[config.mk]
export PLATFORM = ihp-sg13g2
export DESIGN_NAME = hello_rd_credit_buf
export DESIGN_NICKNAME = d
export VERILOG_FILES = /design/src/rtl/hello_rd_pkg.sv /design/src/rtl/hello_rd_fifo_mem.sv /design/src/rtl/hello_rd_credit_buf.sv
export SDC_FILE = /design/constraint.sdc
export NUM_CORES = 2
export LEC_CHECK = 0
export BUFFER_PORTS_ARGS = -buffer_cell sg13g2_buf_2
export CAP_MARGIN = 30
export CELL_PAD_IN_SITES_DETAIL_PLACEMENT = 0
export CELL_PAD_IN_SITES_GLOBAL_PLACEMENT = 1
export CORE_AREA = 18 18 807 810
export CTS_CLUSTER_DIAMETER = 120
export DETAILED_ROUTE_END_ITERATION = 12
export DIE_AREA = 0 0 825 828
export PLACE_DENSITY = 0.95
export SLEW_MARGIN = 20
export SYNTH_ARGS = -nofsm -noshare
export SYNTH_HDL_FRONTEND = slang
export SYNTH_HIERARCHICAL = 1
export SYNTH_MEMORY_MAX_BITS = 65536
export SYNTH_SLANG_ARGS = --single-unit
[constraint.sdc]
create_clock -name clk -period 5.3 [get_ports clk]
set_input_delay 0.53 -clock clk [delete_from_list [all_inputs] [get_ports clk]]
set_output_delay 0.53 -clock clk [all_outputs]
set_load 0.05 [all_outputs]
[src/rtl/hello_rd_pkg.sv]
// ============================================================================
// Module      : hello_rd_pkg
// Description : Shared types, defaults and helpers for the read-credit buffer.
// Revision    : 1.0 - initial release
// ============================================================================
`default_nettype none

package hello_rd_pkg;

    localparam int c_default_depth       = 8;
    localparam int c_default_data_width  = 512;
    localparam int c_default_mdata_width = 16;

    typedef struct packed {
        logic [c_default_data_width-1:0]  data;
        logic [c_default_mdata_width-1:0] mdata;
    } t_rd_entry;

    // Width able to hold every value 0..depth inclusive.
    function automatic int count_width(input int depth);
        return $clog2(depth + 1);
    endfunction

endpackage

`default_nettype wire

[src/rtl/hello_rd_fifo_mem.sv]
// ============================================================================
// Module      : hello_rd_fifo_mem
// Description : DEPTH-entry response store with registered head read.
// Revision    : 1.0 - initial release
// ============================================================================
`default_nettype none

module hello_rd_fifo_mem
    import hello_rd_pkg::*;
#(
    parameter int DEPTH       = c_default_depth,
    parameter int DATA_WIDTH  = c_default_data_width,
    parameter int MDATA_WIDTH = c_default_mdata_width
) (
    input  logic                          clk,
    input  logic                          reset_n,
    input  logic                          wr_en,
    input  logic [DATA_WIDTH-1:0]         wr_data,
    input  logic [MDATA_WIDTH-1:0]        wr_mdata,
    input  logic                          rd_en,
    output logic [DATA_WIDTH-1:0]         rd_data,
    output logic [MDATA_WIDTH-1:0]        rd_mdata,
    output logic [count_width(DEPTH)-1:0] count,
    output logic                          full,
    output logic                          empty
);

    localparam int                 c_ptr_w = $clog2(DEPTH);
    localparam int                 c_cnt_w = count_width(DEPTH);
    localparam logic [c_cnt_w-1:0] c_depth = c_cnt_w'(DEPTH);

    typedef struct packed {
        logic [DATA_WIDTH-1:0]  data;
        logic [MDATA_WIDTH-1:0] mdata;
    } t_entry;

    t_entry             r_mem [DEPTH];
    t_entry             r_head;
    t_entry             w_wr_entry;
    logic [c_ptr_w-1:0] r_wr_ptr;
    logic [c_ptr_w-1:0] r_rd_ptr;
    logic [c_ptr_w-1:0] w_rd_ptr_nxt;
    logic [c_cnt_w-1:0] r_count;
    logic               w_wr_ok;
    logic               w_rd_ok;

    assign full  = (r_count == c_depth);
    assign empty = (r_count == '0);
    assign count = r_count;

    assign w_rd_ok      = rd_en && !empty;
    assign w_wr_ok      = wr_en && (!full || w_rd_ok);
    assign w_wr_entry   = '{data: wr_data, mdata: wr_mdata};
    assign w_rd_ptr_nxt = w_rd_ok ? (r_rd_ptr + c_ptr_w'(1)) : r_rd_ptr;

    always_ff @(posedge clk or negedge reset_n) begin
        if (!reset_n) begin
            r_wr_ptr <= '0;
            r_rd_ptr <= '0;
            r_count  <= '0;
        end else begin
            if (w_wr_ok) begin
                r_wr_ptr <= r_wr_ptr + c_ptr_w'(1);
            end
            r_rd_ptr <= w_rd_ptr_nxt;
            case ({w_wr_ok, w_rd_ok})
                2'b10:   r_count <= r_count + c_cnt_w'(1);
                2'b01:   r_count <= r_count - c_cnt_w'(1);
                default: r_count <= r_count;
            endcase
        end
    end

    // The head slot is being written only when the queue is otherwise empty,
    // so forward the incoming entry straight into the head register.
    always_ff @(posedge clk) begin
        if (w_wr_ok) begin
            r_mem[r_wr_ptr] <= w_wr_entry;
        end
        r_head <= (w_wr_ok && (r_wr_ptr == w_rd_ptr_nxt)) ? w_wr_entry : r_mem[w_rd_ptr_nxt];
    end

    assign rd_data  = r_head.data;
    assign rd_mdata = r_head.mdata;

endmodule

`default_nettype wire

[src/rtl/hello_rd_credit_buf.sv]
// ============================================================================
// Module      : hello_rd_credit_buf
// Description : Credit-gated read-response buffer with quiescence counters.
// Revision    : 1.0 - initial release
// ============================================================================
`default_nettype none

module hello_rd_credit_buf
    import hello_rd_pkg::*;
#(
    parameter int DEPTH       = c_default_depth,
    parameter int DATA_WIDTH  = c_default_data_width,
    parameter int MDATA_WIDTH = c_default_mdata_width
) (
    input  logic                          clk,
    input  logic                          reset_n,
    input  logic                          rd_req_sent,
    output logic                          can_issue,
    input  logic                          rsp_valid,
    input  logic [DATA_WIDTH-1:0]         rsp_data,
    input  logic [MDATA_WIDTH-1:0]        rsp_mdata,
    output logic                          out_valid,
    input  logic                          out_ready,
    output logic [DATA_WIDTH-1:0]         out_data,
    output logic [MDATA_WIDTH-1:0]        out_mdata,
    output logic [count_width(DEPTH)-1:0] occupancy,
    output logic [count_width(DEPTH)-1:0] outstanding,
    output logic                          err
);

    localparam int                 c_cnt_w = count_width(DEPTH);
    localparam logic [c_cnt_w-1:0] c_depth = c_cnt_w'(DEPTH);

    logic [c_cnt_w-1:0] r_credits;
    logic [c_cnt_w-1:0] w_credits_nxt;
    logic               r_err;
    logic               w_err_nxt;
    logic               w_full;
    logic               w_empty;
    logic               w_deq;
    logic               w_enq;
    logic [c_cnt_w:0]   w_outstanding_raw;

    assign out_valid = !w_empty;
    assign w_deq     = out_valid && out_ready;
    assign w_enq     = rsp_valid && (!w_full || w_deq);

    hello_rd_fifo_mem #(
        .DEPTH       (DEPTH),
        .DATA_WIDTH  (DATA_WIDTH),
        .MDATA_WIDTH (MDATA_WIDTH)
    ) u_fifo_mem (
        .clk      (clk),
        .reset_n  (reset_n),
        .wr_en    (w_enq),
        .wr_data  (rsp_data),
        .wr_mdata (rsp_mdata),
        .rd_en    (w_deq),
        .rd_data  (out_data),
        .rd_mdata (out_mdata),
        .count    (occupancy),
        .full     (w_full),
        .empty    (w_empty)
    );

    always_comb begin
        w_credits_nxt = r_credits;
        w_err_nxt     = r_err;
        if (rsp_valid && w_full && !w_deq) begin
            w_err_nxt = 1'b1;
        end
        case ({rd_req_sent, w_deq})
            2'b10: begin
                if (r_credits == '0) begin
                    w_err_nxt = 1'b1;
                end else begin
                    w_credits_nxt = r_credits - c_cnt_w'(1);
                end
            end
            2'b01: begin
                // A return beyond DEPTH comes from a read issued before reset.
                if (r_credits == c_depth) begin
                    w_err_nxt = 1'b1;
                end else begin
                    w_credits_nxt = r_credits + c_cnt_w'(1);
                end
            end
            default: begin
                w_credits_nxt = r_credits;
            end
        endcase
    end

    always_ff @(posedge clk or negedge reset_n) begin
        if (!reset_n) begin
            r_credits <= c_depth;
            r_err     <= 1'b0;
        end else begin
            r_credits <= w_credits_nxt;
            r_err     <= w_err_nxt;
        end
    end

    assign can_issue = (r_credits != '0);
    assign err       = r_err;

    // Late pre-reset responses can drive the difference below zero; clamp it.
    assign w_outstanding_raw = {1'b0, c_depth} - {1'b0, r_credits} - {1'b0, occupancy};
    assign outstanding       = w_outstanding_raw[c_cnt_w] ? '0 : w_outstanding_raw[c_cnt_w-1:0];

endmodule

`default_nettype wire

[Word-level counts from Yosys, hierarchy flattened]
Memory sizes are Yosys's and may differ from the RTL's. A register that Yosys moved wholly into a read port is not among the register bits.
Cells that the tools add are included.
Widths: inputs -> output; s select.
Word-level totals
  logic and storage cells: 51
  register bits after elaboration: 15
  bits in writable memories: 4224
  output and inout bits: 539
  memories kept: 1
Memories
  u_fifo_mem.r_mem: depth 8, width 528, read ports 1, clocked after memory_dff 1, wr ports 1, line hello_rd_fifo_mem.sv:37  | t_entry r_mem [DEPTH];
Operators by class
  eq/ne operators: 8
  add/sub/neg operators: 8
  multiplexer cells: 12
  reductions and logical operators: 17
Operator list (count)
  $pmux 4 s2: 2
  $mux 4: 3
  $add 4x1->4 const B: 2
  $eq 4x4->1 const B: 2
  $logic_not 4->1: 2
  $sub 4x1->4 const B: 2
  $add 3x1->3 const B: 2
  $logic_and 1x1->1: 6
  $mux 1: 5
  $sub 4x4->5 const A: 1
  $sub 5x4->5: 1
  $eq 2x1->1 const B: 2
  $eq 2x2->1 const B: 2
  $ne 2x2->1 const B: 2
  $reduce_bool 2->1: 2
  $reduce_bool 4->1: 1
  $logic_not 1->1: 3
  $mux 3: 1
  $reduce_and 3->1: 1
  $logic_or 1x1->1: 2
  $pmux 1 s2: 1

[Logic depth before layout (Yosys ltp)]
  depth after elaboration: 8
  depth in mapped cells: 13

[Modules after synthesis]
Netlist, hierarchy kept.
By module, submodules not included
  hello_rd_fifo_mem: area each 358371.2 µm², times used 1, cells each 11446
  hello_rd_credit_buf: area each 1010.5 µm², times used 1, cells each 78

[Worst setup path after synthesis]
OpenSTA, ideal clock, no wires.
  path type: reg-to-reg
  start point: reg u_fifo_mem.r_count[2] (netlist: u_fifo_mem/count[2])
  end point: mem u_fifo_mem/r_mem[0][121] (netlist bit)
  required time: 5181 ps
  cell stages (with the launch flop): 14
  setup slack: 3351 ps
  data arrival time: 1830 ps
  period minus slack after synthesis: 1949 ps
  path through: dfrbpq_1 -> buf_2 -> nor4_2 -> nand2b_2 -> inv_2 -> buf_1 -> nor4_2 -> buf_8 -> nor3_2 -> buf_8 -> buf_16 -> buf_16 -> buf_16 -> mux2_1
On the way
  word-level cells in the longest chain between the ends: 8
  elaborated cells between the ends (all ways): 12
  those cells by class: eq/ne: 1; mux: 2; reduce/logical: 9
RTL lines
  from (decl): line hello_rd_fifo_mem.sv:43  | logic [c_cnt_w-1:0] r_count;
  from (signal assigned): line hello_rd_fifo_mem.sv:67  | 2'b10: r_count <= r_count + c_cnt_w'(1);
  from (signal assigned): line hello_rd_fifo_mem.sv:68  | 2'b01: r_count <= r_count - c_cnt_w'(1);
  from (signal assigned): line hello_rd_fifo_mem.sv:69  | default: r_count <= r_count;
  $logic_not 4->1 *: line hello_rd_fifo_mem.sv:48  | assign empty = (r_count == '0);
  named net w_empty: line hello_rd_credit_buf.sv:39  | logic w_empty;
  $logic_not 1->1 *: line hello_rd_credit_buf.sv:44  | assign out_valid = !w_empty;
  $logic_and 1x1->1 *: line hello_rd_credit_buf.sv:45  | assign w_deq = out_valid && out_ready;
  named net w_deq: line hello_rd_credit_buf.sv:40  | logic w_deq;
  $logic_or 1x1->1 / $logic_and 1x1->1 (equally long branches): line hello_rd_credit_buf.sv:46, hello_rd_fifo_mem.sv:51
  $logic_and 1x1->1 / $logic_or 1x1->1 (equally long branches): line hello_rd_credit_buf.sv:46, hello_rd_fifo_mem.sv:52
  $logic_and 1x1->1 *: line hello_rd_fifo_mem.sv:52  | assign w_wr_ok = wr_en && (!full || w_rd_ok);
  $mux 1 *: line hello_rd_fifo_mem.sv:77  | if (w_wr_ok) begin
  $mux 1 (not written as such) *: line hello_rd_fifo_mem.sv:78  | r_mem[r_wr_ptr] <= w_wr_entry;
  to (decl): line hello_rd_fifo_mem.sv:37
The timed path passes the listed nets; every way through them passes the cells marked *.

==> impl_metrics.tcl <==
set metrics [dict create \
    clkSlewWorstSetupHoldPaths_ns 0.02 \
    crit_fanout 8 \
    yosys_warnings 4 \
    layout.nets 18300 \
    fin_hold_ws_ns 0.2340 \
    drv_fanout 4 \
    dp_hpwl_mm 497.8 \
    die_h_um 828 \
    post-cts-setup-buffers 0 \
    netlist.area_leader.share 0.5782 \
    grt_pass1_wl_mm 976.0 \
    failed_checks "max-fanout violations" \
    syn_avg_cell_area_um2 31.19 \
    holdBufCountCts 220 \
    drv_cap 0 \
    ant_nets 0 \
    netlist_area_um2 359400 \
    drtIter0Drc 4911 \
    crit_type "flip-flop to primary output" \
    fin_area_um2 424900 \
    ys_seq_area_frac 0.5782 \
    worst_slack_ns 1.505 \
    setup_viol 0 \
    max_stage_delay_ns 0.58 \
    end_kind "primary output" \
    clock_skew_ns 0.03286 \
    cts_resized 0 \
    hp-class "input pin to flip-flop" \
    worstMarginPinSlew_ns 1.217 \
    worstSetupPathDepth 8 \
    synth_cell_types 36 \
    root_buffer "buf_16" \
    drive_above_1_share 0.1107 \
    timing.final.max_slew_violations 0 \
    critical_path_arrival_ns 3.27 \
    fillerInstances 24230 \
    start_kind "flip-flop" \
    globalRoute.totalOverflow 0 \
    critPathMostFrequentCell "buf_1" \
    cts_buffers 728 \
    rows 209 \
    max_slew_margin 0.5145 \
    ios 1072 \
    cts.sinks 4242 \
    slowest_stage "dfrbpq_1" \
    syn_inst 11520 \
    coreArea_um2 623000 \
    antenna_found_initial 50 \
    vdd_drop_max_v 0.01722 \
    io_buffer_count 1071 \
    synth-seq-cells 4242 \
    gp_congestion 0.5409 \
    routedWlPerCell_um 37.69 \
    clock_latency_ns 0.55 \
    status "complete, but fails checks" \
    first_pass_iters 5 \
    dpl_cell_area_um2 385600 \
    min_period_ns 3.795 \
    die_x_um 825 \
    synthTopCellsByArea "dfrbpq_1 58%, mux2_1 24%, mux4_1 11%" \
    reg2reg_depth 12 \
    cp.required_ns 4.77 \
    crit_chain "buf_8, buf_2, buf_1, buf_1, buf_1, mux4_1, mux2_1, buf_2" \
    htree_num_levels 7 \
    pre_cts_ws_ns 1.297 \
    whs_path_depth 3 \
    initial_core_util 0.5768 \
    drt-total-wl_mm 670.7 \
    n_tap_cell 0 \
    synth.largest_area_cell "dfrbpq_1" \
    powerDensity_nw_per_um2 352.5 \
    rsz0062_at_grt "false" \
    finalCritPeriodShare 0.7160 \
    grt_use_total 0.1220 \
    drc 0 \
    cts_tree "built" \
    path_buf_inv 6 \
    die_area_um2 683100 \
    final-seq-area_um2 207800 \
    p_leak_nw 16150 \
    syn_to_final_growth_pct 18.23 \
    clock_path_buffers 5 \
    viasPerCell 6.029 \
    first_global_vias 118700 \
    grt_max_degree 17 \
    dr_total_vias 107300 \
    fmax_mhz 263.5 \
    hold_violations 0 \
    crit_family "buffers and inverters" \
    setup_tns_ns 0 \
    multi_input_area_um2 127700 \
]
worst min-delay path, delay by kind of cell:
family | cells | cell delay (ns)
and+or+nand+nor | 2 | 0.11
buffers and inverters | 1 | 0.10
per-stage QoR:
stage,power (mW),instances,utilization
3_5_place_dp,119.1,16710,0.6188
3_3_place_gp,118.0,16710,0.6188
4_1_cts,149.9,17680,0.6791
5_1_grt,154.8,17790,0.6819
2_1_floorplan,106.6,15750,-
6_report,149.8,17790,0.6820
cell usage after synthesis:
| master | instances |
|---|---|
| nor2_1 | 8 |
| buf_1 | 695 |
| a21oi_1 | 10 |
| mux4_1 | 1056 |
| inv_2 | 1 |
| nand3b_1 | 4 |
| mux2_1 | 4753 |
| nand4_1 | 2 |
| nand3_1 | 8 |
| buf_8 | 204 |
| nor3_2 | 6 |
| nand2_2 | 1 |
| buf_16 | 265 |
| a221oi_1 | 1 |
| or3_1 | 1 |
| a22oi_1 | 3 |
| nand2b_2 | 2 |
| nor4_2 | 3 |
| tiehi | 1 |
| nor3_1 | 11 |
| dfrbpq_1 | 4242 |
| buf_4 | 49 |
| and2_1 | 1 |
| a21o_1 | 1 |
| nor4_1 | 2 |
| xnor2_1 | 8 |
| nand2b_1 | 6 |
| or3_2 | 1 |
| o21ai_1 | 15 |
| or2_1 | 2 |
| buf_2 | 137 |
| inv_1 | 9 |
| and3_1 | 5 |
| xor2_1 | 2 |
| nand2_1 | 6 |
| nor2b_1 | 3 |
routing by layer:
metal   GRT usage  up-vias  routed length, µm
Metal5          0        -                322
Metal1          -    55430                  -
Metal2     0.2892    50570             357300
Metal4  0.0005892       52               9368
Metal3     0.2051     1231             303700
power breakdown:
part	switching [mW]	internal (mW)	total, mW
Combinational	23.7	24.6	48.3
Sequential	5.81	65.2	71.0
Clock	9.95	20.5	30.5
logic make-up (layout without fill, tap and decap cells):
| family | after synthesis | count (layout) | synth area share |
|---|---|---|---|
| AO/OA/AOI/OAI | 30 | 30 | 0.0007974 |
| AND/OR/NAND/NOR | 72 | 72 | 0.002146 |
| flip-flops | 4242 | 4242 | 0.5782 |
| multiplexers | 5809 | 5809 | 0.3519 |
| other | 1 | 4235 | 0.00002019 |
| buffers and inverters | 1360 | 3395 | 0.06647 |
| XOR/XNOR | 10 | 10 | 0.0004039 |
flip-flops by register name (all words and copies together) (netlist names), named ones only:
register and count:
u_fifo_mem/r_rd_ptr 3, r_credits 4, u_fifo_mem/r_mem 4224, u_fifo_mem/count 4, err 1, u_fifo_mem/r_wr_ptr 3
layout make-up:
| cell class | count | share of cell area |
|---|---|---|
| Sequential cell | 4242 | 0.4891 |
| Multi-Input combinational cell | 5921 | 0.3005 |
| Clock buffer | 748 | 0.07986 |
| Antenna cell | 8 | 0.0001025 |
| Inverter | 10 | 0.0001324 |
| Tie cell | 4227 | 0.07220 |
| Timing Repair Buffer | 2637 | 0.05811 |
path summary, 6_finish.rpt:
path | to | slack, ns | start
setup / recovery | out_data[61] | 1.50 | flip-flop
hold / removal | r_credits[3] | 0.23 | rd_req_sent
setup reg to reg | u_fifo_mem/r_mem[4][128] | 1.59 | u_fifo_mem/count[0]
hold reg to reg | u_fifo_mem/r_rd_ptr[2] | 0.29 | u_fifo_mem/r_rd_ptr[2]
max in group asynchronous | u_fifo_mem/r_rd_ptr[1] | 4.27 | reset_n
min in group asynchronous | err | 0.64 | reset_n
layout by cell type (no fill, tap or decap):
cell / netlist / layout
a21o_1: 1 / 1
a21oi_1: 10 / 10
a221oi_1: 1 / 1
a22oi_1: 3 / 3
and2_1: 1 / 1
and3_1: 5 / 5
antennanp: 0 / 8
buf_1: 695 / 1103
buf_16: 265 / 748
buf_2: 137 / 1168
buf_4: 49 / 18
buf_8: 204 / 20
dfrbpq_1: 4242 / 4242
dlygate4sd3_1: 0 / 328
inv_1: 9 / 9
inv_2: 1 / 1
mux2_1: 4753 / 4753
mux4_1: 1056 / 1056
nand2_1: 6 / 6
nand2_2: 1 / 1
nand2b_1: 6 / 6
nand2b_2: 2 / 2
nand3_1: 8 / 8
nand3b_1: 4 / 4
nand4_1: 2 / 2
nor2_1: 8 / 8
nor2b_1: 3 / 3
nor3_1: 11 / 11
nor3_2: 6 / 6
nor4_1: 2 / 2
nor4_2: 3 / 3
o21ai_1: 15 / 15
or2_1: 2 / 2
or3_1: 1 / 1
or3_2: 1 / 1
tiehi: 1 / 4227
xnor2_1: 8 / 8
xor2_1: 2 / 2
(Power assumes the default switching activity.)
